The PDK used here is IHP SG13G2 with a modified .lib file: the timing, capacitance and power values were changed, while the .lef, .gds and wire RC files are unchanged. All results below are for the modified .lib, and differ from what the original PDK gives.

$ cat src/rtl/lfsr_rng_pkg.sv
// lfsr_pkg: shared types, constants and step function for the lfsr_rng slice.
//   lfsr_fsm_e    : draw FSM state encoding (IDLE / SHIFT / VALID)
//   DEFAULT_TAPS  : x^32 + x^22 + x^2 + x + 1 Galois feedback mask
//   DEFAULT_SEED  : reset / recovery state
//   lfsr_step()   : one Galois shift, evaluated on a LFSR_MAX_W-wide container
//                   so one function serves every instance width (WIDTH <= 64).
package lfsr_pkg;

   localparam int          LFSR_MAX_W   = 64;
   localparam logic [31:0] DEFAULT_TAPS = 32'h8020_0003;
   localparam logic [31:0] DEFAULT_SEED = 32'h2048_FAFA;

   typedef enum logic [1:0] {
      IDLE  = 2'd0,
      SHIFT = 2'd1,
      VALID = 2'd2
   } lfsr_fsm_e;

   // Right shift, folding the feedback mask in when the bit falling out is 1.
   // Callers zero-extend state and taps, so the upper container bits stay 0.
   function automatic logic [LFSR_MAX_W-1:0] lfsr_step(
      input logic [LFSR_MAX_W-1:0] s,
      input logic [LFSR_MAX_W-1:0] taps
   );
      return (s >> 1) ^ (s[0] ? taps : '0);
   endfunction

endpackage

$ cat src/rtl/lfsr_rng_if.sv
// lfsr_rng_if: draw handshake between the game controller (master) and the
// random-number engine (slave).
//   req       master -> slave  request a draw
//   rnd_ready master -> slave  consumer accepts rnd_out
//   rnd_valid slave -> master  rnd_out holds a completed draw
//   rnd_out   slave -> master  OUT_W-bit symbol
//   busy      slave -> master  engine is not idle
interface lfsr_rng_if #(
   parameter int OUT_W = 2
) ();

   logic             req;
   logic             rnd_ready;
   logic             rnd_valid;
   logic [OUT_W-1:0] rnd_out;
   logic             busy;

   modport master (
      output req,
      output rnd_ready,
      input  rnd_valid,
      input  rnd_out,
      input  busy
   );

   modport slave (
      input  req,
      input  rnd_ready,
      output rnd_valid,
      output rnd_out,
      output busy
   );

endinterface

$ cat src/rtl/lfsr_rng_core.sv
// lfsr_core: LFSR state register with step logic, seed load, zero-lock
// recovery and an optional snapshot register.
// Optional feature macro: LFSR_REPLAY_EN (mark/rewind snapshot support).
// Ports:
//   clk, rst_n   clock, asynchronous active-low reset (state and snapshot -> SEED)
//   step_en      advance the state by one Galois shift this cycle
//   load_en      load load_value (0 is replaced by SEED); highest priority
//   load_value   seed to load
//   mark         copy the current state into the snapshot (replay build only)
//   rewind       restore the state from the snapshot (replay build only)
//   state_out    current state
//   next_bits    low OUT_W bits of the state about to be registered
module lfsr_core
   import lfsr_pkg::*;
#(
   parameter int               WIDTH = 32,
   parameter logic [WIDTH-1:0] TAPS  = WIDTH'(DEFAULT_TAPS),
   parameter logic [WIDTH-1:0] SEED  = WIDTH'(DEFAULT_SEED),
   parameter int               OUT_W = 2
) (
   input  logic             clk,
   input  logic             rst_n,
   input  logic             step_en,
   input  logic             load_en,
   input  logic [WIDTH-1:0] load_value,
   input  logic             mark,
   input  logic             rewind,
   output logic [WIDTH-1:0] state_out,
   output logic [OUT_W-1:0] next_bits
);

   logic [WIDTH-1:0]      state_reg;
   logic [LFSR_MAX_W-1:0] step_wide;
   logic [WIDTH-1:0]      step_val;
   logic [WIDTH-1:0]      load_val;
   logic                  restore_en;
   logic [WIDTH-1:0]      restore_val;

   // Continuous next-state net: the whole priority chain in one expression.
   wire  [WIDTH-1:0]      state_next;

   assign step_wide = lfsr_step(LFSR_MAX_W'(state_reg), LFSR_MAX_W'(TAPS));
   assign step_val  = step_wide[WIDTH-1:0];

   generate
      if (WIDTH < LFSR_MAX_W) begin : g_step_hi
         // Upper container bits are always zero; consumed here to keep lint quiet.
         logic unused_step_hi;
         assign unused_step_hi = |step_wide[LFSR_MAX_W-1:WIDTH];
      end
   endgenerate

   // An all-zero state would lock the LFSR forever, so a zero load means SEED.
   assign load_val = (load_value == '0) ? SEED : load_value;

`ifdef LFSR_REPLAY_EN
   logic [WIDTH-1:0] snap_reg;

   // load_en and rewind outrank mark, so a mark coinciding with either is dropped.
   always_ff @(posedge clk or negedge rst_n) begin
      if (!rst_n) begin
         snap_reg <= SEED;
      end else if (mark && !load_en && !rewind) begin
         snap_reg <= state_reg;
      end
   end

   assign restore_en  = rewind;
   assign restore_val = snap_reg;
`else
   logic unused_replay;
   assign unused_replay = mark | rewind;
   assign restore_en    = 1'b0;
   assign restore_val   = SEED;
`endif

   // Priority: load, rewind, zero-lock recovery, step, hold.
   assign state_next = load_en             ? load_val    :
                       restore_en          ? restore_val :
                       (state_reg == '0)   ? SEED        :
                       step_en             ? step_val    :
                                             state_reg;

   always_ff @(posedge clk or negedge rst_n) begin
      if (!rst_n) begin
         state_reg <= SEED;
      end else begin
         state_reg <= state_next;
      end
   end

   assign state_out = state_reg;
   assign next_bits = state_next[OUT_W-1:0];

endmodule

$ cat src/rtl/lfsr_rng.sv
// lfsr_rng: Galois LFSR random-number engine with a req/valid draw handshake.
// The LFSR free-runs in IDLE (when free_run=1) so user timing adds entropy;
// each draw performs STEPS shifts and presents the low OUT_W bits.
// Optional feature macro: LFSR_REPLAY_EN (mark/rewind replay of a symbol run).
// Ports:
//   clk, rst_n   clock, asynchronous active-low reset
//   free_run     step the state every IDLE cycle without a request
//   load_en      load load_value (0 -> SEED), abort any draw; highest priority
//   load_value   WIDTH-bit seed
//   mark         snapshot the state (replay build only)
//   rewind       restore the snapshot and abort any draw (replay build only)
//   state_out    current LFSR state (debug / seed export)
//   draw         lfsr_rng_if slave: req, rnd_ready, rnd_valid, rnd_out, busy
module lfsr_rng
   import lfsr_pkg::*;
#(
   parameter int               WIDTH = 32,
   parameter logic [WIDTH-1:0] TAPS  = WIDTH'(DEFAULT_TAPS),
   parameter logic [WIDTH-1:0] SEED  = WIDTH'(DEFAULT_SEED),
   parameter int               STEPS = 2,
   parameter int               OUT_W = 2
) (
   input  logic             clk,
   input  logic             rst_n,
   input  logic             free_run,
   input  logic             load_en,
   input  logic [WIDTH-1:0] load_value,
   input  logic             mark,
   input  logic             rewind,
   output logic [WIDTH-1:0] state_out,
   lfsr_rng_if.slave        draw
);

   lfsr_fsm_e        fsm_reg, fsm_next;
   logic [7:0]       cnt_reg, cnt_next;
   logic [OUT_W-1:0] rnd_out_reg, rnd_out_next;
   logic             step_en;
   logic             rewind_hit;
   logic [OUT_W-1:0] next_bits;

`ifdef LFSR_REPLAY_EN
   assign rewind_hit = rewind;
`else
   assign rewind_hit = 1'b0;
`endif

   lfsr_core #(
      .WIDTH (WIDTH),
      .TAPS  (TAPS),
      .SEED  (SEED),
      .OUT_W (OUT_W)
   ) u_core (
      .clk        (clk),
      .rst_n      (rst_n),
      .step_en    (step_en),
      .load_en    (load_en),
      .load_value (load_value),
      .mark       (mark),
      .rewind     (rewind),
      .state_out  (state_out),
      .next_bits  (next_bits)
   );

   always_comb begin
      fsm_next     = fsm_reg;
      cnt_next     = cnt_reg;
      rnd_out_next = rnd_out_reg;
      step_en      = 1'b0;

      if (load_en || rewind_hit) begin
         // Abort whatever is in flight; rnd_out keeps its last completed value.
         fsm_next = IDLE;
      end else begin
         case (fsm_reg)
            IDLE: begin
               if (draw.req) begin
                  // The accepting cycle does not shift, so the draw costs STEPS shifts.
                  fsm_next = SHIFT;
                  cnt_next = 8'(STEPS - 1);
               end else begin
                  step_en = free_run;
               end
            end
            SHIFT: begin
               step_en = 1'b1;
               if (cnt_reg == '0) begin
                  // Capture the value being registered on this same edge.
                  rnd_out_next = next_bits;
                  fsm_next     = VALID;
               end else begin
                  cnt_next = cnt_reg - 8'd1;
               end
            end
            VALID: begin
               // State frozen; a req in the accept cycle is deliberately dropped.
               if (draw.rnd_ready) begin
                  fsm_next = IDLE;
               end
            end
            default: begin
               fsm_next = IDLE;
            end
         endcase
      end
   end

   always_ff @(posedge clk or negedge rst_n) begin
      if (!rst_n) begin
         fsm_reg     <= IDLE;
         cnt_reg     <= '0;
         rnd_out_reg <= '0;
      end else begin
         fsm_reg     <= fsm_next;
         cnt_reg     <= cnt_next;
         rnd_out_reg <= rnd_out_next;
      end
   end

   assign draw.rnd_valid = (fsm_reg == VALID);
   assign draw.busy      = (fsm_reg != IDLE);
   assign draw.rnd_out   = rnd_out_reg;

endmodule
$ cat src/flat_wrapper.sv
// flat-port wrapper written by rule: the top's interface ports become plain ports
module lfsr_rng_flat import lfsr_pkg::*;
#(
   parameter int               WIDTH = 32,
   parameter logic [WIDTH-1:0] TAPS  = WIDTH'(DEFAULT_TAPS),
   parameter logic [WIDTH-1:0] SEED  = WIDTH'(DEFAULT_SEED),
   parameter int               STEPS = 2,
   parameter int               OUT_W = 2
)
  (clk, rst_n, free_run, load_en, load_value, mark, rewind, state_out, draw_req, draw_rnd_ready, draw_rnd_valid, draw_rnd_out, draw_busy);
  lfsr_rng_if #(.OUT_W(OUT_W)) draw_i ();
  input  logic clk;
  input  logic rst_n;
  input  logic free_run;
  input  logic load_en;
  input  logic [WIDTH-1:0] load_value;
  input  logic mark;
  input  logic rewind;
  output logic [WIDTH-1:0] state_out;
  input wire logic [$bits(draw_i.req)-1:0] draw_req;
  input wire logic [$bits(draw_i.rnd_ready)-1:0] draw_rnd_ready;
  output wire logic [$bits(draw_i.rnd_valid)-1:0] draw_rnd_valid;
  output wire logic [$bits(draw_i.rnd_out)-1:0] draw_rnd_out;
  output wire logic [$bits(draw_i.busy)-1:0] draw_busy;
  assign draw_i.req = draw_req;
  assign draw_i.rnd_ready = draw_rnd_ready;
  assign draw_rnd_valid = draw_i.rnd_valid;
  assign draw_rnd_out = draw_i.rnd_out;
  assign draw_busy = draw_i.busy;
  lfsr_rng #(.WIDTH(WIDTH), .TAPS(TAPS), .SEED(SEED), .STEPS(STEPS), .OUT_W(OUT_W)) u_core (.clk(clk), .rst_n(rst_n), .free_run(free_run), .load_en(load_en), .load_value(load_value), .mark(mark), .rewind(rewind), .state_out(state_out), .draw(draw_i));
endmodule
$ cat config.mk
export PLATFORM = ihp-sg13g2
export DESIGN_NAME = lfsr_rng_flat
export DESIGN_NICKNAME = d
export VERILOG_FILES = /design/src/rtl/lfsr_rng_pkg.sv /design/src/rtl/lfsr_rng_if.sv /design/src/rtl/lfsr_rng_core.sv /design/src/rtl/lfsr_rng.sv /design/src/flat_wrapper.sv
export SDC_FILE = /design/constraint.sdc
export NUM_CORES = 1
export LEC_CHECK = 0
export BUFFER_PORTS_ARGS = -buffer_cell sg13g2_buf_2
export CORE_ASPECT_RATIO = 0.75
export CORE_UTILIZATION = 53
export DETAILED_ROUTE_END_ITERATION = 6
export LIB_FILES = /design/modified/sg13g2_stdcell_typ_1p20V_25C.lib
export PLACE_DENSITY = 0.82
export SYNTH_ARGS = -nofsm -noshare
export SYNTH_HDL_FRONTEND = slang
export SYNTH_SLANG_ARGS = --single-unit
export TNS_END_PERCENT = 20
$ cat constraint.sdc
create_clock -name clk -period 1.3 [get_ports clk]
set_input_delay 0 -clock clk [delete_from_list [all_inputs] [get_ports clk]]
set_output_delay 0 -clock clk [all_outputs]
set_load 0.02 [all_outputs]
$ cat ihp-sg13g2_excerpts/config.mk
# Excerpt of ihp-sg13g2/config.mk
# A value set with ?= is a default, which the design's own settings replace.
export DONT_USE_CELLS += \
sg13g2_lgcp_1 \
sg13g2_sighold \
sg13g2_slgcp_1 \
sg13g2_dfrbp_2
export CORE_MARGIN ?= 17.5
export PLACE_DENSITY ?= 0.65
export MIN_ROUTING_LAYER    ?= Metal2
export MAX_ROUTING_LAYER    ?= Metal5
$ cat ihp-sg13g2_excerpts/tech.lef
# Excerpt of ihp-sg13g2/lef/sg13g2_tech.lef
LAYER Metal2
  TYPE ROUTING ;
  DIRECTION VERTICAL ;
  PITCH 0.48 ;
  WIDTH 0.20 ;
END Metal2
LAYER Metal3
  TYPE ROUTING ;
  DIRECTION HORIZONTAL ;
  PITCH 0.42 ;
  WIDTH 0.20 ;
END Metal3
LAYER Metal4
  TYPE ROUTING ;
  DIRECTION VERTICAL ;
  PITCH 0.48 ;
  WIDTH 0.20 ;
END Metal4
LAYER Metal5
  TYPE ROUTING ;
  DIRECTION HORIZONTAL ;
  PITCH 0.42 ;
  WIDTH 0.20 ;
END Metal5
# Excerpt of ihp-sg13g2/lef/sg13g2_stdcell.lef
SITE CoreSite
  CLASS CORE ;
  SIZE 0.48 BY 3.78 ;
END CoreSite
$ cat ihp-sg13g2_excerpts/setRC.tcl
# Excerpt of ihp-sg13g2/setRC.tcl
# kohm/um and pF/um, for estimates until the routed wires are extracted.
set_layer_rc -layer Metal2 -resistance 2.53519E-03 -capacitance 1.69121E-04
set_layer_rc -layer Metal3 -resistance 1.54329E-03 -capacitance 1.82832E-04
set_layer_rc -layer Metal4 -resistance 6.31424E-04 -capacitance 1.66454E-04
set_layer_rc -layer Metal5 -resistance 6.84051E-04 -capacitance 8.57431E-05
set_wire_rc -signal -resistance 2.07259E-03 -capacitance 1.73072E-04
set_wire_rc -clock -resistance 2.48603E-03 -capacitance 1.44812E-04
$ cat ihp-sg13g2_excerpts/modified/cells.lib
/* modified .lib (not the original values) */
/* An excerpt, not the whole library; the values are the modified ones that the flow read. Cells:
   for some kinds of gate, the type with the most total area after synthesis of the first run. It
   also covers part of the worst setup path after layout of the first run. Delay tables are given
   for some arcs of that path, cut to the rows and columns near its slews and loads. Where several
   tables fit an arc's edges, the slowest sets its delay; tables that set no delay on this path are
   left out. The other tables are samples, cut to their first index points. Everything else is left
   out. */
/* /design/modified/sg13g2_stdcell_typ_1p20V_25C.lib (modified) */
library (sg13g2_stdcell_typ_1p20V_25C) {
  delay_model : table_lookup;
  capacitive_load_unit (1,pf);
  leakage_power_unit : "1pW";
  time_unit : "1ns";
  voltage_unit : "1V";
  nom_voltage : 1.2;
  power_lut_template (POWER_7x7ds1) {
    variable_1 : input_transition_time;
    variable_2 : total_output_net_capacitance;
  }
  lu_table_template (TIMING_DELAY_7x7ds1) {
    variable_1 : input_net_transition;
    variable_2 : total_output_net_capacitance;
  }
  power_lut_template (passive_POWER_7x1ds1) {
    variable_1 : input_transition_time;
  }
  cell (sg13g2_a21o_1) {
    area : 12.7008;
    cell_leakage_power : 273.852;
    pin (X) {
      direction : "output";
      function : "((A1*A2)+B1)";
      max_capacitance : 0.3;
      timing () {
        related_pin : "A2";
        timing_sense : positive_unate;
        timing_type : combinational;
        when : "!B1";
        cell_fall (TIMING_DELAY_7x7ds1) {
          index_1 ("0.0186, 0.0966");
          index_2 ("0.001, 0.0234, 0.039");
          values ( \
            "0.104575, 0.171634, 0.209262", \
            "0.137076, 0.20482, 0.242382" \
          );
        }
      }
      internal_power () {
        related_pin : "B1";
        rise_power (POWER_7x7ds1) {
          index_1 ("0.0186, 0.0966, 0.174");
          index_2 ("0.001, 0.0234");
          values ( \
            "0.00497437, 0.00530558", \
            "0.004691, 0.0049721", \
            "0.00469664, 0.00488384" \
          );
        }
      }
    }
    pin (A1) {
      direction : "input";
      capacitance : 0.00228277;
      rise_capacitance : 0.00227638;
      fall_capacitance : 0.00228916;
    }
    pin (A2) {
      direction : "input";
      capacitance : 0.00235817;
      rise_capacitance : 0.00239517;
      fall_capacitance : 0.00232116;
    }
    pin (B1) {
      direction : "input";
      capacitance : 0.00221057;
      rise_capacitance : 0.00226461;
      fall_capacitance : 0.00215654;
    }
  }
  cell (sg13g2_and2_1) {
    area : 9.072;
    cell_leakage_power : 137.61;
    pin (X) {
      direction : "output";
      function : "(A*B)";
      max_capacitance : 0.3;
      timing () {
        related_pin : "A";
        timing_sense : positive_unate;
        timing_type : combinational;
        cell_rise (TIMING_DELAY_7x7ds1) {
          index_1 ("0.0186, 0.0966");
          index_2 ("0.001, 0.0234");
          values ( \
            "0.0656345, 0.133731", \
            "0.0975023, 0.166563" \
          );
        }
      }
    }
    pin (A) {
      direction : "input";
      capacitance : 0.00216118;
      rise_capacitance : 0.00216271;
      fall_capacitance : 0.00215963;
    }
    pin (B) {
      direction : "input";
      capacitance : 0.0021557;
      rise_capacitance : 0.00220107;
      fall_capacitance : 0.00211033;
    }
  }
  cell (sg13g2_buf_1) {
    area : 7.2576;
    cell_leakage_power : 216.221;
    pin (X) {
      direction : "output";
      function : "A";
      max_capacitance : 0.3;
    }
    pin (A) {
      direction : "input";
      capacitance : 0.00287451;
      rise_capacitance : 0.00291177;
      fall_capacitance : 0.00283724;
    }
  }
  cell (sg13g2_buf_4) {
    area : 14.5152;
    pin (X) {
      direction : "output";
      function : "A";
      max_capacitance : 1.2;
      timing () {
        related_pin : "A";
        timing_sense : positive_unate;
        timing_type : combinational;
        cell_fall (TIMING_DELAY_7x7ds1) {
          index_1 ("0.0186, 0.0966");
          index_2 ("0.001, 0.0936, 0.156");
          values ( \
            "0.0593224, 0.120314, 0.153956", \
            "0.0948528, 0.156802, 0.190594" \
          );
        }
      }
    }
    pin (A) {
      direction : "input";
      capacitance : 0.00470173;
      rise_capacitance : 0.00490118;
      fall_capacitance : 0.00450229;
    }
  }
  cell (sg13g2_dfrbpq_1) {
    area : 48.9888;
    cell_leakage_power : 985.296;
    pin (Q) {
      direction : "output";
      function : "IQ";
      max_capacitance : 0.3;
      timing () {
        related_pin : "CLK";
        timing_sense : non_unate;
        timing_type : rising_edge;
        cell_fall (TIMING_DELAY_7x7ds1) {
          index_1 ("0.0186, 0.0966, 0.174");
          index_2 ("0.001, 0.0234");
          values ( \
            "0.208285, 0.282309", \
            "0.259057, 0.333252", \
            "0.293189, 0.367344" \
          );
        }
      }
    }
    pin (CLK) {
      direction : "input";
      capacitance : 0.00332362;
      rise_capacitance : 0.00356322;
      fall_capacitance : 0.00304408;
      internal_power () {
        rise_power (passive_POWER_7x1ds1) {
          index_1 ("0.0186, 0.0966, 0.174");
          values ( \
            "0.0134771, 0.0130058, 0.013038" \
          );
        }
      }
    }
    pin (D) {
      direction : "input";
      capacitance : 0.00170354;
      rise_capacitance : 0.00169144;
      fall_capacitance : 0.00171566;
    }
    pin (RESET_B) {
      direction : "input";
      capacitance : 0.00610399;
      rise_capacitance : 0.00611591;
      fall_capacitance : 0.00609406;
    }
    ff (IQ,IQN) {
      clear : "RESET_B'";
      clocked_on : "CLK";
      next_state : "D";
    }
  }
  cell (sg13g2_inv_1) {
    area : 5.4432;
    cell_leakage_power : 64.8933;
    pin (Y) {
      direction : "output";
      function : "!(A)";
      max_capacitance : 0.3;
      timing () {
        related_pin : "A";
        timing_sense : negative_unate;
        timing_type : combinational;
        cell_rise (TIMING_DELAY_7x7ds1) {
          index_1 ("0.0186, 0.0966, 0.174");
          index_2 ("0.001, 0.0234, 0.039");
          values ( \
            "0.020976, 0.0865948, 0.1307", \
            "0.0406301, 0.129927, 0.175789", \
            "0.0504485, 0.164251, 0.215462" \
          );
        }
      }
    }
    pin (A) {
      direction : "input";
      capacitance : 0.00237998;
      rise_capacitance : 0.00242294;
      fall_capacitance : 0.00233704;
    }
  }
  cell (sg13g2_mux2_1) {
    area : 18.144;
    cell_leakage_power : 416.313;
    pin (X) {
      direction : "output";
      function : "(!S*A0)+(S*A1)";
      max_capacitance : 0.3;
      timing () {
        related_pin : "A0";
        timing_sense : positive_unate;
        timing_type : combinational;
        cell_rise (TIMING_DELAY_7x7ds1) {
          index_1 ("0.0186, 0.0966, 0.174");
          index_2 ("0.001, 0.0234, 0.039");
          values ( \
            "0.0902045, 0.170837, 0.221519", \
            "0.130753, 0.211765, 0.262558", \
            "0.158346, 0.240378, 0.291334" \
          );
        }
      }
    }
    pin (A0) {
      direction : "input";
      capacitance : 0.00330885;
      rise_capacitance : 0.00335938;
      fall_capacitance : 0.00325832;
    }
    pin (A1) {
      direction : "input";
      capacitance : 0.00343269;
      rise_capacitance : 0.00348301;
      fall_capacitance : 0.00338236;
    }
    pin (S) {
      direction : "input";
      capacitance : 0.00600987;
      rise_capacitance : 0.00606494;
      fall_capacitance : 0.0059548;
    }
  }
  cell (sg13g2_nand2_1) {
    area : 7.2576;
    cell_leakage_power : 90.9951;
    pin (Y) {
      direction : "output";
      function : "!(A*B)";
      max_capacitance : 0.3;
    }
    pin (A) {
      direction : "input";
      capacitance : 0.00305909;
      rise_capacitance : 0.0031033;
      fall_capacitance : 0.00301487;
    }
    pin (B) {
      direction : "input";
      capacitance : 0.00315681;
      rise_capacitance : 0.00328179;
      fall_capacitance : 0.00303181;
    }
  }
  cell (sg13g2_nand4_1) {
    area : 10.8864;
    pin (Y) {
      direction : "output";
      function : "!(A*B*C*D)";
      max_capacitance : 0.3;
      timing () {
        related_pin : "D";
        timing_sense : negative_unate;
        timing_type : combinational;
        cell_fall (TIMING_DELAY_7x7ds1) {
          index_1 ("0.0966, 0.174");
          index_2 ("0.001, 0.0234");
          values ( \
            "0.133817, 0.356682", \
            "0.155595, 0.385526" \
          );
        }
      }
    }
    pin (A) {
      direction : "input";
      capacitance : 0.00304329;
      rise_capacitance : 0.00307662;
      fall_capacitance : 0.00300995;
    }
    pin (B) {
      direction : "input";
      capacitance : 0.00319096;
      rise_capacitance : 0.0032934;
      fall_capacitance : 0.00308851;
    }
    pin (C) {
      direction : "input";
      capacitance : 0.00321081;
      rise_capacitance : 0.00332673;
      fall_capacitance : 0.0030949;
    }
    pin (D) {
      direction : "input";
      capacitance : 0.0031793;
      rise_capacitance : 0.00330855;
      fall_capacitance : 0.00305007;
    }
  }
  cell (sg13g2_nor2_1) {
    area : 7.2576;
    cell_leakage_power : 121.068;
    pin (Y) {
      direction : "output";
      function : "!(A+B)";
      max_capacitance : 0.3;
    }
    pin (A) {
      direction : "input";
      capacitance : 0.0026758;
      rise_capacitance : 0.00265072;
      fall_capacitance : 0.00270088;
    }
    pin (B) {
      direction : "input";
      capacitance : 0.00256877;
      rise_capacitance : 0.00263364;
      fall_capacitance : 0.0025039;
    }
  }
  cell (sg13g2_nor3_2) {
    area : 16.3296;
    pin (Y) {
      direction : "output";
      function : "!(A+B+C)";
      max_capacitance : 0.6;
      timing () {
        related_pin : "B";
        timing_sense : negative_unate;
        timing_type : combinational;
        cell_fall (TIMING_DELAY_7x7ds1) {
          index_1 ("0.0186, 0.0966, 0.174");
          index_2 ("0.001, 0.0468");
          values ( \
            "0.0192372, 0.058488", \
            "0.0392293, 0.0931727", \
            "0.0503915, 0.119655" \
          );
        }
      }
    }
    pin (A) {
      direction : "input";
      capacitance : 0.00506853;
      rise_capacitance : 0.00501064;
      fall_capacitance : 0.00512641;
    }
    pin (B) {
      direction : "input";
      capacitance : 0.00506158;
      rise_capacitance : 0.00506013;
      fall_capacitance : 0.00506303;
    }
    pin (C) {
      direction : "input";
      capacitance : 0.00490323;
      rise_capacitance : 0.00505397;
      fall_capacitance : 0.00475248;
    }
  }
  cell (sg13g2_nor4_1) {
    area : 10.8864;
    pin (Y) {
      direction : "output";
      function : "!(A+B+C+D)";
      max_capacitance : 0.3;
      timing () {
        related_pin : "A";
        timing_sense : negative_unate;
        timing_type : combinational;
        cell_rise (TIMING_DELAY_7x7ds1) {
          index_1 ("0.0186, 0.0966");
          index_2 ("0.001, 0.0234, 0.039");
          values ( \
            "0.0857438, 0.283125, 0.418818", \
            "0.104459, 0.302418, 0.438454" \
          );
        }
      }
    }
    pin (A) {
      direction : "input";
      capacitance : 0.00262834;
      rise_capacitance : 0.00259811;
      fall_capacitance : 0.00265856;
    }
    pin (B) {
      direction : "input";
      capacitance : 0.00264264;
      rise_capacitance : 0.00263461;
      fall_capacitance : 0.00265067;
    }
    pin (C) {
      direction : "input";
      capacitance : 0.00261565;
      rise_capacitance : 0.00262783;
      fall_capacitance : 0.00260346;
    }
    pin (D) {
      direction : "input";
      capacitance : 0.00249268;
      rise_capacitance : 0.00257352;
      fall_capacitance : 0.00241184;
    }
  }
  cell (sg13g2_nor4_2) {
    area : 21.7728;
    pin (Y) {
      direction : "output";
      function : "!(A+B+C+D)";
      max_capacitance : 0.6;
      timing () {
        related_pin : "B";
        timing_sense : negative_unate;
        timing_type : combinational;
        cell_rise (TIMING_DELAY_7x7ds1) {
          index_1 ("0.0966, 0.174");
          index_2 ("0.001, 0.0468");
          values ( \
            "0.0975113, 0.301852", \
            "0.10973, 0.317565" \
          );
        }
      }
    }
    pin (A) {
      direction : "input";
      capacitance : 0.00506781;
      rise_capacitance : 0.00500927;
      fall_capacitance : 0.00512635;
    }
    pin (B) {
      direction : "input";
      capacitance : 0.0050311;
      rise_capacitance : 0.00501583;
      fall_capacitance : 0.00504636;
    }
    pin (C) {
      direction : "input";
      capacitance : 0.00499141;
      rise_capacitance : 0.00501613;
      fall_capacitance : 0.00496669;
    }
    pin (D) {
      direction : "input";
      capacitance : 0.00486989;
      rise_capacitance : 0.00503244;
      fall_capacitance : 0.00470735;
    }
  }
  cell (sg13g2_o21ai_1) {
    area : 9.072;
    cell_leakage_power : 197.558;
    pin (Y) {
      direction : "output";
      function : "!((A1+A2)*B1)";
      max_capacitance : 0.3;
      timing () {
        related_pin : "A1";
        timing_sense : negative_unate;
        timing_type : combinational;
        cell_rise (TIMING_DELAY_7x7ds1) {
          index_1 ("0.0186, 0.0966, 0.174");
          index_2 ("0.001, 0.0234");
          values ( \
            "0.0661731, 0.221391", \
            "0.0943948, 0.253472", \
            "0.112745, 0.280927" \
          );
        }
      }
      internal_power () {
        related_pin : "B1";
        rise_power (POWER_7x7ds1) {
          index_1 ("0.0186, 0.0966");
          index_2 ("0.001, 0.0234, 0.039");
          values ( \
            "0.00243386, 0.00317192, 0.00316097", \
            "0.00221345, 0.00283272, 0.00288872" \
          );
        }
      }
    }
    pin (A1) {
      direction : "input";
      capacitance : 0.00320297;
      rise_capacitance : 0.00329097;
      fall_capacitance : 0.00311497;
    }
    pin (A2) {
      direction : "input";
      capacitance : 0.00317357;
      rise_capacitance : 0.00335116;
      fall_capacitance : 0.00299598;
    }
    pin (B1) {
      direction : "input";
      capacitance : 0.00304915;
      rise_capacitance : 0.00313464;
      fall_capacitance : 0.00296366;
    }
  }
  cell (sg13g2_or4_1) {
    area : 14.5152;
    cell_leakage_power : 198.574;
    pin (X) {
      direction : "output";
      function : "(A+B+C+D)";
      max_capacitance : 0.3;
      timing () {
        related_pin : "A";
        timing_sense : positive_unate;
        timing_type : combinational;
        cell_rise (TIMING_DELAY_7x7ds1) {
          index_1 ("0.0186, 0.0966, 0.174");
          index_2 ("0.001, 0.0234");
          values ( \
            "0.056742, 0.11524", \
            "0.0929292, 0.151299", \
            "0.117935, 0.177342" \
          );
        }
      }
    }
    pin (A) {
      direction : "input";
      capacitance : 0.00284664;
      rise_capacitance : 0.00286112;
      fall_capacitance : 0.00283215;
    }
    pin (B) {
      direction : "input";
      capacitance : 0.00274687;
      rise_capacitance : 0.00278548;
      fall_capacitance : 0.00270827;
    }
    pin (C) {
      direction : "input";
      capacitance : 0.00271083;
      rise_capacitance : 0.00276691;
      fall_capacitance : 0.00265476;
    }
    pin (D) {
      direction : "input";
      capacitance : 0.00262052;
      rise_capacitance : 0.00273523;
      fall_capacitance : 0.00250581;
    }
  }
  cell (sg13g2_xor2_1) {
    area : 14.5152;
    cell_leakage_power : 266.136;
    pin (X) {
      direction : "output";
      function : "(A^B)";
      max_capacitance : 0.3;
      timing () {
        related_pin : "A";
        timing_sense : non_unate;
        timing_type : combinational;
        cell_rise (TIMING_DELAY_7x7ds1) {
          index_1 ("0.0186, 0.0966, 0.174");
          index_2 ("0.001, 0.0234");
          values ( \
            "0.0616625, 0.2002", \
            "0.0917066, 0.234955", \
            "0.110093, 0.264212" \
          );
        }
      }
    }
    pin (A) {
      direction : "input";
      capacitance : 0.00563036;
      rise_capacitance : 0.00569738;
      fall_capacitance : 0.00556334;
    }
    pin (B) {
      direction : "input";
      capacitance : 0.0050329;
      rise_capacitance : 0.00511243;
      fall_capacitance : 0.00495336;
    }
  }
}
# results with the modified .lib
# == Cells and area after synthesis of the first run, for the excerpt's cell types ==
# synth_cells_by_type
cell_type,n,area_um2
dfrbpq_1,44,2155.5
a21o_1,34,431.8
o21ai_1,25,226.8
nor2_1,27,196.0
inv_1,32,174.2
nor4_1,14,152.4
nand2_1,19,137.9
mux2_1,5,90.7
nand4_1,5,54.4
buf_1,6,43.5
or4_1,3,43.5
xor2_1,2,29.0
nor4_2,1,21.8
and2_1,2,18.1
nor3_2,1,16.3
buf_4,1,14.5
other types (12),50,475.3
all cells,271,4281.9

# == Worst setup path after layout of the first run, arc by arc ==
# Extracted parasitics: loads include the wires, and delays are computed at the effective capacitance, not at the whole load.
# layout_path_start
path_kind,reg-to-reg
launch_clock_arrival_ns,0.2351
# layout_arcs
cell_type,arc,edges,wire_delay_in_ns,in_slew_ns,output_load_pF,cell_delay_ns,out_arrival_ns
dfrbpq_1,CLK -> Q,rise -> fall,0.0000,0.0478,0.0077,0.2494,0.4846
nor4_1,A -> Y,fall -> rise,0.0001,0.0441,0.0050,0.1268,0.6114
nand4_1,D -> Y,rise -> fall,0.0000,0.1058,0.0086,0.2120,0.8234
nor4_2,B -> Y,fall -> rise,0.0001,0.1592,0.0193,0.1900,1.0135
nor3_2,B -> Y,rise -> fall,0.0003,0.1612,0.0308,0.0918,1.1055
buf_4,A -> X,fall -> fall,0.0003,0.0657,0.0288,0.0991,1.2049
a21o_1,A2 -> X,fall -> fall,0.0005,0.0348,0.0043,0.1212,1.3266
# layout_capture
arrival_ns,1.3266
required_ns,1.3822
path_slack_ns,0.0555

# results with the modified .lib
==> key figures, run 1 <==
Logic synthesis
  • Syn. warnings: 1
  • Most used flip-flop cell after synthesis: dfrbpq_1
  • #FFs+latches synth: 44
  • Post-synthesis sequential area ratio: around half
  • Avg Inst Size Synth: between 15 and 20 um2
  • Top-count cell post-synth: dfrbpq_1
  • Post-synthesis net count: ~310
  • Synth area leader: dfrbpq_1
  • Top post-synthesis cells by count: dfrbpq_1, a21o_1, inv_1, a21oi_1, nor2_1
  • Synth top area share: 50.34%
  • Post-Synthesis Cell Area: 0.004282 mm2
  • Top post-synthesis cells by area: dfrbpq_1, a21o_1, a21oi_1, o21ai_1, nor2_1
  • Mapped Cells: roughly 270
  • Synth unique cells: 28

Routing
  • Metal3 routed WL: 5080 um
  • Remaining DRCs: 0
  • Top sig layer: Metal4
  • DR vias/cell: roughly 5.8
  • Via Count: about 2,400
  • Initial DRC Count: between 150 and 200
  • Average wire per standard cell: 25.77 um
  • DRT Wirelength: roughly 11,000 um
  • First-pass DRT Iterations: 4
  • Antenna-violating nets left: 0
  • DR WL Metal4: between 200 and 300 um
  • Wire length on Metal2: 5285 um

Clock network
  • Root Buffer: buf_4
  • CTS tree: built
  • Max Buffers Root-to-Sink: 2
  • Clock Latency Late Sink: 0.24 ns
  • Clock-pin slew on the worst setup and hold paths: 0.05 ns
  • CTS Buf Count: 9
  • Sink Count: 44
  • Depth of the CTS H-tree: 3

GRT
  • Gr usage total: about a tenth
  • GR Overflow Total: 0
  • First-pass GRT wire length: between 15,000 and 20,000 um
  • Vias in the first global route: between 2,000 and 3,000
  • Largest net degree at the start of global routing: 9
  • Initial antenna violation count: 0

STA
  • Final worst path period share: between 90 and 100%
  • Final Skew: around 0.0057 ns
  • Unrepaired setup endpoints after global routing: true
  • Slew Viols, Final: 0
  • Setup violations, final: 0
  • Max-fanout violation count: 0
  • Slew at the pin closest to its max-slew limit: approximately 0.25 ns
  • Slew HR: 89.92%
  • Fmax: roughly 0.80 GHz
  • Final Hold Viols: 0
  • Period minus WS final: about 1.2 ns
  • Hold slack: 0.03615 ns
  • Setup_tns: 0 ns

Finish
  • N_diodes: 0
  • Max reg flops: 32
  • Area grow syn2layout: 34.07%
  • # fillers: about 340
  • Area of the multi-input gates: about 0.0019 mm2
  • Nets: about 450
  • Register area: ~0.0022 mm2
  • Layout cell share with drive strength beyond 1: about a quarter
  • Final Util: around three quarters
  • Final Non-Filler Cells: around 410

Critical path
  • Worst setup SP type: flop
  • Crit-path cells: nor4_1 > nand4_1 > nor4_2 > nor3_2 > buf_4 > a21o_1
  • R2r setup slk: about 0.056 ns
  • Crit path kind: reg -> reg
  • Critical Path Sink Type: flop
  • Worst path slowest cell: dfrbpq_1
  • Arrival time at the worst endpoint: 1.33 ns
  • Worst Path Max Fanout: 8
  • Critical Path RT: about 1.4 ns
  • Crit-path max cell delay: between 0.2 and 0.3 ns

Power and ir drop
  • Power share of the clock group: between 10% and 20%
  • Int Pwr: 3689 uW
  • Net Sw Power: between 1000 and 1500 uW
  • Sw Share: 23.29%
  • P_leak: 0.2357 uW
  • Flop pwr share: 58.9%
  • Peak VDD IR: approximately 14 mV
  • Logic pwr share: approximately 25%
  • PD cells: 837.8 mW/mm2
  • Total power: approximately 4800 uW

Job
  • Max-Cap Viols: 0

Floorplan
  • Row Count: 20
  • Die width: between 100 and 150 um
  • Die height: roughly 110 um
  • Ports: 76
  • Die area: about 0.016 mm2
  • Initial Util: 54.88%
  • Tapcell count: 0
  • CORE AREA: roughly 0.0078 mm2

Place
  • Hpwl dp: 8287 um
  • Port buffer count: 73
  • Gpl congestion: 0.5519
  • Placed cells: 380

Hold path
  • Hold crit path type: in -> reg

Run status
  • Status: complete, no violations
[final timing paths]
kind                                             startpoint                           to  depth (start not counted)
worst min-delay path                         load_value[26]  u_core.u_core.state_out[26]                          4
worst min register to register            u_core.cnt_reg[7]            u_core.cnt_reg[7]                          2
min in group asynchronous                             rst_n  u_core.u_core.state_out[18]                          1
max in group asynchronous                             rst_n       u_core.draw.rnd_out[1]                          3
worst max-delay path            u_core.u_core.state_out[23]  u_core.u_core.state_out[27]                          6
worst max register to register  u_core.u_core.state_out[23]  u_core.u_core.state_out[27]                          6
[layer usage]
metal	global-route usage (%)	vias up
Metal1	-	1254
Metal2	22.79	1097
Metal3	16.41	64
Metal4	0	0
Metal5	0	-
[per-stage QoR]
step	worst slack, ns	area, um2
after global placement	0.01925	5227
final	0.05551	5741
after floorplan	0.1098	4282
after global routing	-0.05391	5741
after CTS	0.01059	5683
after detailed placement	-0.02457	5227
[power groups by stage]
stage	Combinational, uW	Clock, uW	Sequential [uW]
3_3_place_gp	1120	0	2840
2_1_floorplan	544	0	2900
5_1_grt	1330	818	2860
4_1_cts	1200	767	2830
3_5_place_dp	1150	0	2850
6_report	1220	758	2830
[critical path: cells and delay by family (launching register included)]
kind / cells / cell delay [ns]
AO/OA/AOI/OAI: 1 / 0.12
buffers and inverters: 1 / 0.10
flip-flops: 1 / 0.25
AND/OR/NAND/NOR: 4 / 0.62
[repair_timing]
action	in CTS	in global routing
pin swaps	0	7
resized for setup	1	10
hold endpoints to repair	17	0
endpoints found under the setup margin	27	31
setup buffers	0	3
hold buffers	17	0
[final cells by class]
| class | count | share of cell area [%] |
|---|---|---|
| flip-flops and latches | 44 | 37.61 |
| multi-input cells | 185 | 33.15 |
| repair buffers | 139 | 23.29 |
| inverters | 32 | 3.034 |
| clock buffers | 13 | 2.908 |
[cell usage in the layout (no fill, tap or decap), drive strengths merged]
master | netlist | routed
dlygate4sd2 | 0 | 1
a21oi | 29 | 29
buf | 10 | 135
or4 | 3 | 3
nand3b | 1 | 1
nor2 | 27 | 27
xnor2 | 1 | 1
a22oi | 3 | 3
or2 | 4 | 4
dlygate4sd3 | 0 | 16
nand2 | 19 | 19
and2 | 2 | 2
nand2b | 2 | 2
nor3 | 3 | 3
nand3 | 1 | 1
nor2b | 4 | 4
mux2 | 5 | 5
dfrbpq | 44 | 44
nand4 | 5 | 5
a21o | 34 | 34
xor2 | 2 | 2
o21ai | 25 | 25
inv | 32 | 32
nor4 | 15 | 15
[cell families (layout without fill, tap and decap cells)]
kind of cell | after synthesis | after routing | share of synthesized area [%]
compound gates | 91 | 91 | 22.41
simple gates | 86 | 86 | 18.05
flops | 44 | 44 | 50.34
buf+inv | 42 | 184 | 6.059
mux | 5 | 5 | 2.119
xor+xnor | 3 | 3 | 1.017
Note: power is estimated with default switching activity, not from simulation.
==> run 2, diff against run 1 <==
- ABC_CLOCK_PERIOD_IN_PS: not set -> 1300
- MAX_ROUTING_LAYER: not set -> Metal4
# results with the modified .lib
==> run 2 against run 1 <==
Effect of this change:
- clock power is 0.5% higher
- design area stayed put
- flip-flop and latch count stayed put
- critical path depth is 3 higher
==> key figures, run 2 (synthesis results as in run 1) <==
Finish
  • Register area: approximately 0.0022 mm2
  • Area grow syn2layout: 34.07%
  • Max reg flops: 32
  • Most frequent cells in the layout: buf_2, dfrbpq_1, buf_1, a21o_1, inv_1
  • Nets: between 400 and 500
  • # fillers: 342
  • Most common cell after layout, fill and taps aside: buf_2
  • N_diodes: 0
  • Area of the multi-input gates: 0.001903 mm2
  • Post-route design area: around 0.0057 mm2
  • Layout cell share with drive strength beyond 1: between 20 and 30%
  • Final Util: between 70% and 80%

Floorplan
  • Die area: between 0.015 and 0.02 mm2
  • Initial Util: 54.88%
  • Ports: 76
  • CORE AREA: 0.007802 mm2
  • Tapcell count: 0
  • Die width: about 140 um
  • Die height: approximately 110 um
  • Row Count: 20

GRT
  • Gr usage total: roughly 13%
  • Initial antenna violation count: 0
  • Vias in the first global route: about 2,600
  • Largest net degree at the start of global routing: 9
  • First-pass GRT wire length: approximately 17,000 um
  • GR Overflow Total: 0

Power and ir drop
  • Peak VDD IR: around 14 mV
  • Net Sw Power: 1124 uW
  • PD cells: roughly 840 mW/mm2
  • Flop pwr share: between 50% and 60%
  • Sw Share: 23.35%
  • Logic pwr share: between 20 and 30%
  • Power share of the clock group: roughly 16%
  • Int Pwr: 3689 uW
  • P_leak: 0.2357 uW

STA
  • Slew at the pin closest to its max-slew limit: ~0.25 ns
  • Final Hold Viols: 0
  • Unrepaired setup endpoints after global routing: true
  • Slew Viols, Final: 0
  • Worst setup margin: around 0.050 ns
  • Fmax: approximately 0.8 GHz
  • Final Skew: roughly 0.0068 ns
  • Final worst path period share: between 90% and 100%
  • Slew HR: between 80% and 90%
  • Setup violations, final: 0
  • Period minus WS final: roughly 1.3 ns
  • Max-fanout violation count: 0

Critical path
  • R2R Path Start: u_core.cnt_reg[0]
  • Critical Path Sink Type: flop
  • Crit. Startpoint: load_value[12]
  • Critical Path RT: 1.38 ns
  • Crit path capture: u_core.u_core.state_out[13]
  • Reg2Reg Depth: 6
  • R2r setup slk: roughly 0.05 ns
  • Worst reg2reg endpoint: u_core.cnt_reg[6]
  • Worst setup SP type: input port
  • Crit path kind: in -> reg
  • Arrival time at the worst endpoint: around 1.3 ns
  • Worst Path Max Fanout: 4

Routing
  • Antenna-violating nets left: 0
  • Average wire per standard cell: 25.84 um
  • First-pass DRT Iterations: 4
  • Remaining DRCs: 0
  • Initial DRC Count: 162
  • DR vias/cell: between 5 and 6
  • Via Count: between 2,000 and 2,500
  • DRT Wirelength: 10,670 um

Clock network
  • Depth of the CTS H-tree: 3
  • CTS Buf Count: 9
  • Clock-pin slew on the worst setup and hold paths: 0.04 ns
  • CTS tree: built
  • Max Buffers Root-to-Sink: 2
  • Root Buffer: buf_4
  • Clock Latency Late Sink: between 0.2 and 0.25 ns
  • Sink Count: 44

Job
  • Max-Cap Viols: 0

Hold path
  • Hold crit path type: in -> reg

Place
  • Pre-CTS setup slack: -0.02457 ns
  • Port buffer count: 73
  • Hpwl dp: about 8300 um
  • Placement Cell Area: about 0.0052 mm2
  • Gpl congestion: 0.6946

Run status
  • Status: complete, no violations
run 2: cell counts in the layout (fill, tap and decap cells not counted):
Identical to the previous run, type by type.
run 2: area by class of cell:
class	count	share of cell area, %
inverter	32	3.034
clock buffer	13	2.908
timing repair buffer	139	23.29
multi-input combinational	185	33.15
sequential	44	37.61
run 2: per-layer routing:
| metal | GRT usage (%) | vias up | part of all wire [%] | wire (um) |
|---|---|---|---|---|
| Metal5 | - | - | 0 | 0 |
| Metal4 | 0 | 0 | 2.5 | 265 |
| Metal3 | 15.94 | 60 | 48 | 5077 |
| Metal2 | 23.44 | 1112 | 50 | 5330 |
| Metal1 | - | 1255 | - | - |
run 2: worst max-delay path: stages:
cell           delay [ns]
dlygate4sd3_1        0.34
buf_2                0.08
nor4_1               0.17
nand4_1              0.22
o21ai_1              0.18
buf_1                0.13
buf_2                0.09
nor2_1               0.03
a21o_1               0.10
run 2: power groups by stage:
stage	sequential (uW)	combinational, uW	clock, uW
2_1_floorplan	2900	544	0
3_5_place_dp	2850	1150	0
5_1_grt	2860	1330	817
6_report	2830	1220	762
4_1_cts	2830	1200	767
3_3_place_gp	2840	1120	0
run 2: worst min path at each step:
stage	start	to	slack, ns	cells past startpoint
2_1_floorplan	rst_n	u_core.cnt_reg[0]	0.13	0
3_3_place_gp	load_value[19]	u_core.u_core.state_out[19]	0.20	3
3_5_place_dp	load_value[22]	u_core.u_core.state_out[22]	0.20	3
4_1_cts	load_value[31]	u_core.u_core.state_out[31]	0.02	4
5_1_grt	load_value[25]	u_core.u_core.state_out[25]	0.02	4
6_report	load_value[26]	u_core.u_core.state_out[26]	0.03	4
run 2: timing repair:
action | 4_1_cts | 5_1_grt
gates resized for setup | 1 | 10
hold buffers | 17 | 0
endpoints found under the hold margin | 17 | 0
pin swaps | 0 | 7
endpoints found under the setup margin | 27 | 31
setup buffers | 0 | 3
cloned | 0 | 0
run 2: stage by stage:
stage,power [uW],std cells,hold WS [ns],TNS (ns)
floorplan,3447,271,0.1310,0
global placement,3967,380,0.1988,0
detailed placement,4004,380,0.2020,-0.2377
CTS,4795,410,0.01963,0
global route,5003,413,0.01722,-0.6569
finish,4813,413,0.03322,0
==> run 3, diff against run 2 <==
- SETUP_SLACK_MARGIN: not set -> 0.4
# results with the modified .lib
==> run 3 against run 2 <==
Effect of this change:
- sequential share of layout area down 0.056 points
- via count is 1.1% lower
- utilization rose by 0.79 points
- global-route usage shrank 0.45 points
==> key figures, run 3 (synthesis results as in run 1) <==
Run status
  • Status: complete, no violations

STA
  • Setup_tns: 0 ns
  • Fmax: slightly below 0.8 GHz
  • Max-fanout violation count: 0
  • Final Skew: approximately 0.012 ns
  • Slew HR: between 80% and 90%
  • Unrepaired setup endpoints after global routing: true
  • Slew Viols, Final: 0
  • Final worst path period share: between 90% and 100%
  • Final Hold Viols: 0
  • Period minus WS final: around 1.3 ns
  • Setup violations, final: 0
  • Slew at the pin closest to its max-slew limit: about 0.28 ns

Clock network
  • Sink Count: 44
  • Clock Latency Late Sink: 0.24 ns
  • CTS tree: built
  • CTS Buf Count: 9
  • Max Buffers Root-to-Sink: 2
  • Clock-pin slew on the worst setup and hold paths: 0.05 ns
  • Depth of the CTS H-tree: 3
  • Root Buffer: buf_4

Floorplan
  • Die area: 0.01566 mm2
  • Row Count: 20
  • Tapcell count: 0
  • Die height: approximately 110 um
  • CORE AREA: 0.007802 mm2
  • Initial Util: 54.88%
  • Ports: 76
  • Die width: between 100 and 150 um

Critical path
  • Worst setup SP type: flop
  • Top delay family on crit path: simple AND/OR/NAND/NOR gates
  • Critical Path Sink Type: flop
  • Crit-path max cell delay: 0.27 ns
  • Worst Path Max Fanout: 8
  • WP buf/inv: 2
  • Crit path kind: reg -> reg
  • Crit-path cells: nand4_1 > or4_1 > nor4_2 > buf_2 > nor2_2 > buf_8 > a21o_1
  • Critical Path RT: 1.38 ns
  • Arrival time at the worst endpoint: about 1.4 ns
  • Worst path slowest cell: dfrbpq_1

Hold path
  • Hold crit path type: in -> reg

Finish
  • N_diodes: 0
  • Max reg flops: 32
  • Final Non-Filler Cells: 410
  • # fillers: 367
  • Nets: ~450
  • Layout cell share with drive strength beyond 1: between 30% and 40%
  • Final Util: about three quarters
  • Register area: 0.002179 mm2
  • Area of the multi-input gates: approximately 0.0019 mm2
  • Area grow syn2layout: 35.51%
  • Most common cell after layout, fill and taps aside: buf_2
  • Most frequent cells in the layout: buf_2, inv_1, a21o_1, dfrbpq_1, buf_1

Place
  • Gpl congestion: approximately 0.7
  • Placed cells: about 370
  • Hpwl dp: 8027 um
  • Port buffer count: 73

Routing
  • Initial DRC Count: 106
  • Via Count: approximately 2,400
  • Antenna-violating nets left: 0
  • Average wire per standard cell: 25.21 um
  • DRT Wirelength: between 10,000 and 15,000 um
  • DR vias/cell: 5.854
  • Remaining DRCs: 0
  • First-pass DRT Iterations: 4

GRT
  • Gr usage total: about an eighth
  • First-pass GRT wire length: 16,130 um
  • Vias in the first global route: approximately 2,500
  • Largest net degree at the start of global routing: 9
  • GR Overflow Total: 0
  • Initial antenna violation count: 0

Power and ir drop
  • Peak VDD IR: 9.083 mV
  • P_leak: around 0.23 uW
  • PD cells: 840.9 mW/mm2

Job
  • Max-Cap Viols: 0
## run 3: cell types whose count changed in the layout (fill, tap and decap cells not counted), moves of 3 or more
| cell | delta |
|---|---|
| buf_1 | -12 |
| dfrbpq_1 | -11 |
| buf_2 | +3 |
| dfrbpq_2 | +11 |
## run 3: layout make-up
class | count | share of cell area [%]
Inverter | 32 | 3.127
Timing Repair Buffer | 133 | 23.14
Sequential cell | 44 | 37.55
Clock inverter | 3 | 0.2814
Clock buffer | 13 | 2.877
Multi-Input combinational cell | 185 | 33.02
## run 3: final timing paths
kind / slack, ns / depth (start not counted) / end / startpoint
min: 0.03 / 4 / u_core.u_core.state_out[16] / load_value[16]
min in group asynchronous: 0.05 / 1 / u_core.u_core.state_out[20] / rst_n
max: 0.002 / 7 / u_core.u_core.state_out[14] / u_core.u_core.state_out[12]
max reg2reg: 0.002 / 7 / u_core.u_core.state_out[14] / u_core.u_core.state_out[12]
min reg2reg: 0.35 / 2 / u_core.cnt_reg[7] / u_core.cnt_reg[7]
max in group asynchronous: 0.84 / 3 / u_core.u_core.state_out[14] / rst_n
## run 3: per-layer routing
layer	wire, um	up-vias	share of wire (%)	global-route usage [%]
Metal5	0	-	0	-
Metal4	227	0	2.2	0
Metal3	4904	63	47	15.27
Metal2	5203	1089	50	22.85
Metal1	-	1248	-	-
## run 3: per-stage QoR
stage / hold WS [ns] / instance area [um2] / power [uW] / worst slack [ns]
2_1_floorplan: 0.1310 / 4307 / 3462 / 0.2258
3_3_place_gp: 0.1725 / 5167 / 3946 / 0.05839
3_5_place_dp: 0.1750 / 5167 / 3981 / 0.03080
4_1_cts: 0.02059 / 5699 / 4792 / 0.02304
5_1_grt: 0.01377 / 5802 / 5072 / -0.1266
6_report: 0.03053 / 5802 / 4879 / 0.002227
## run 3: timing repair
| action | in CTS | in global routing |
|---|---|---|
| pin swaps | 3 | 16 |
| hold endpoints to repair | 17 | 0 |
| setup endpoints to repair | 43 | 44 |
| setup buffers | 4 | 4 |
| gates resized for setup | 5 | 20 |
| hold buffers | 18 | 0 |
## run 3: where the power goes
group / internal [uW] / switching (uW) / total, uW
Clock: 423 / 348 / 772
Combinational: 619 / 606 / 1230
Sequential: 2710 / 175 / 2880
Total: 3750 / 1130 / 4880
## run 3: worst register-to-register path, stage by stage, from the launching register on
cell,delay (ns)
dfrbpq_1,0.27
nand4_1,0.21
or4_1,0.18
nor4_2,0.13
buf_2,0.12
nor2_2,0.04
buf_8,0.09
a21o_1,0.12
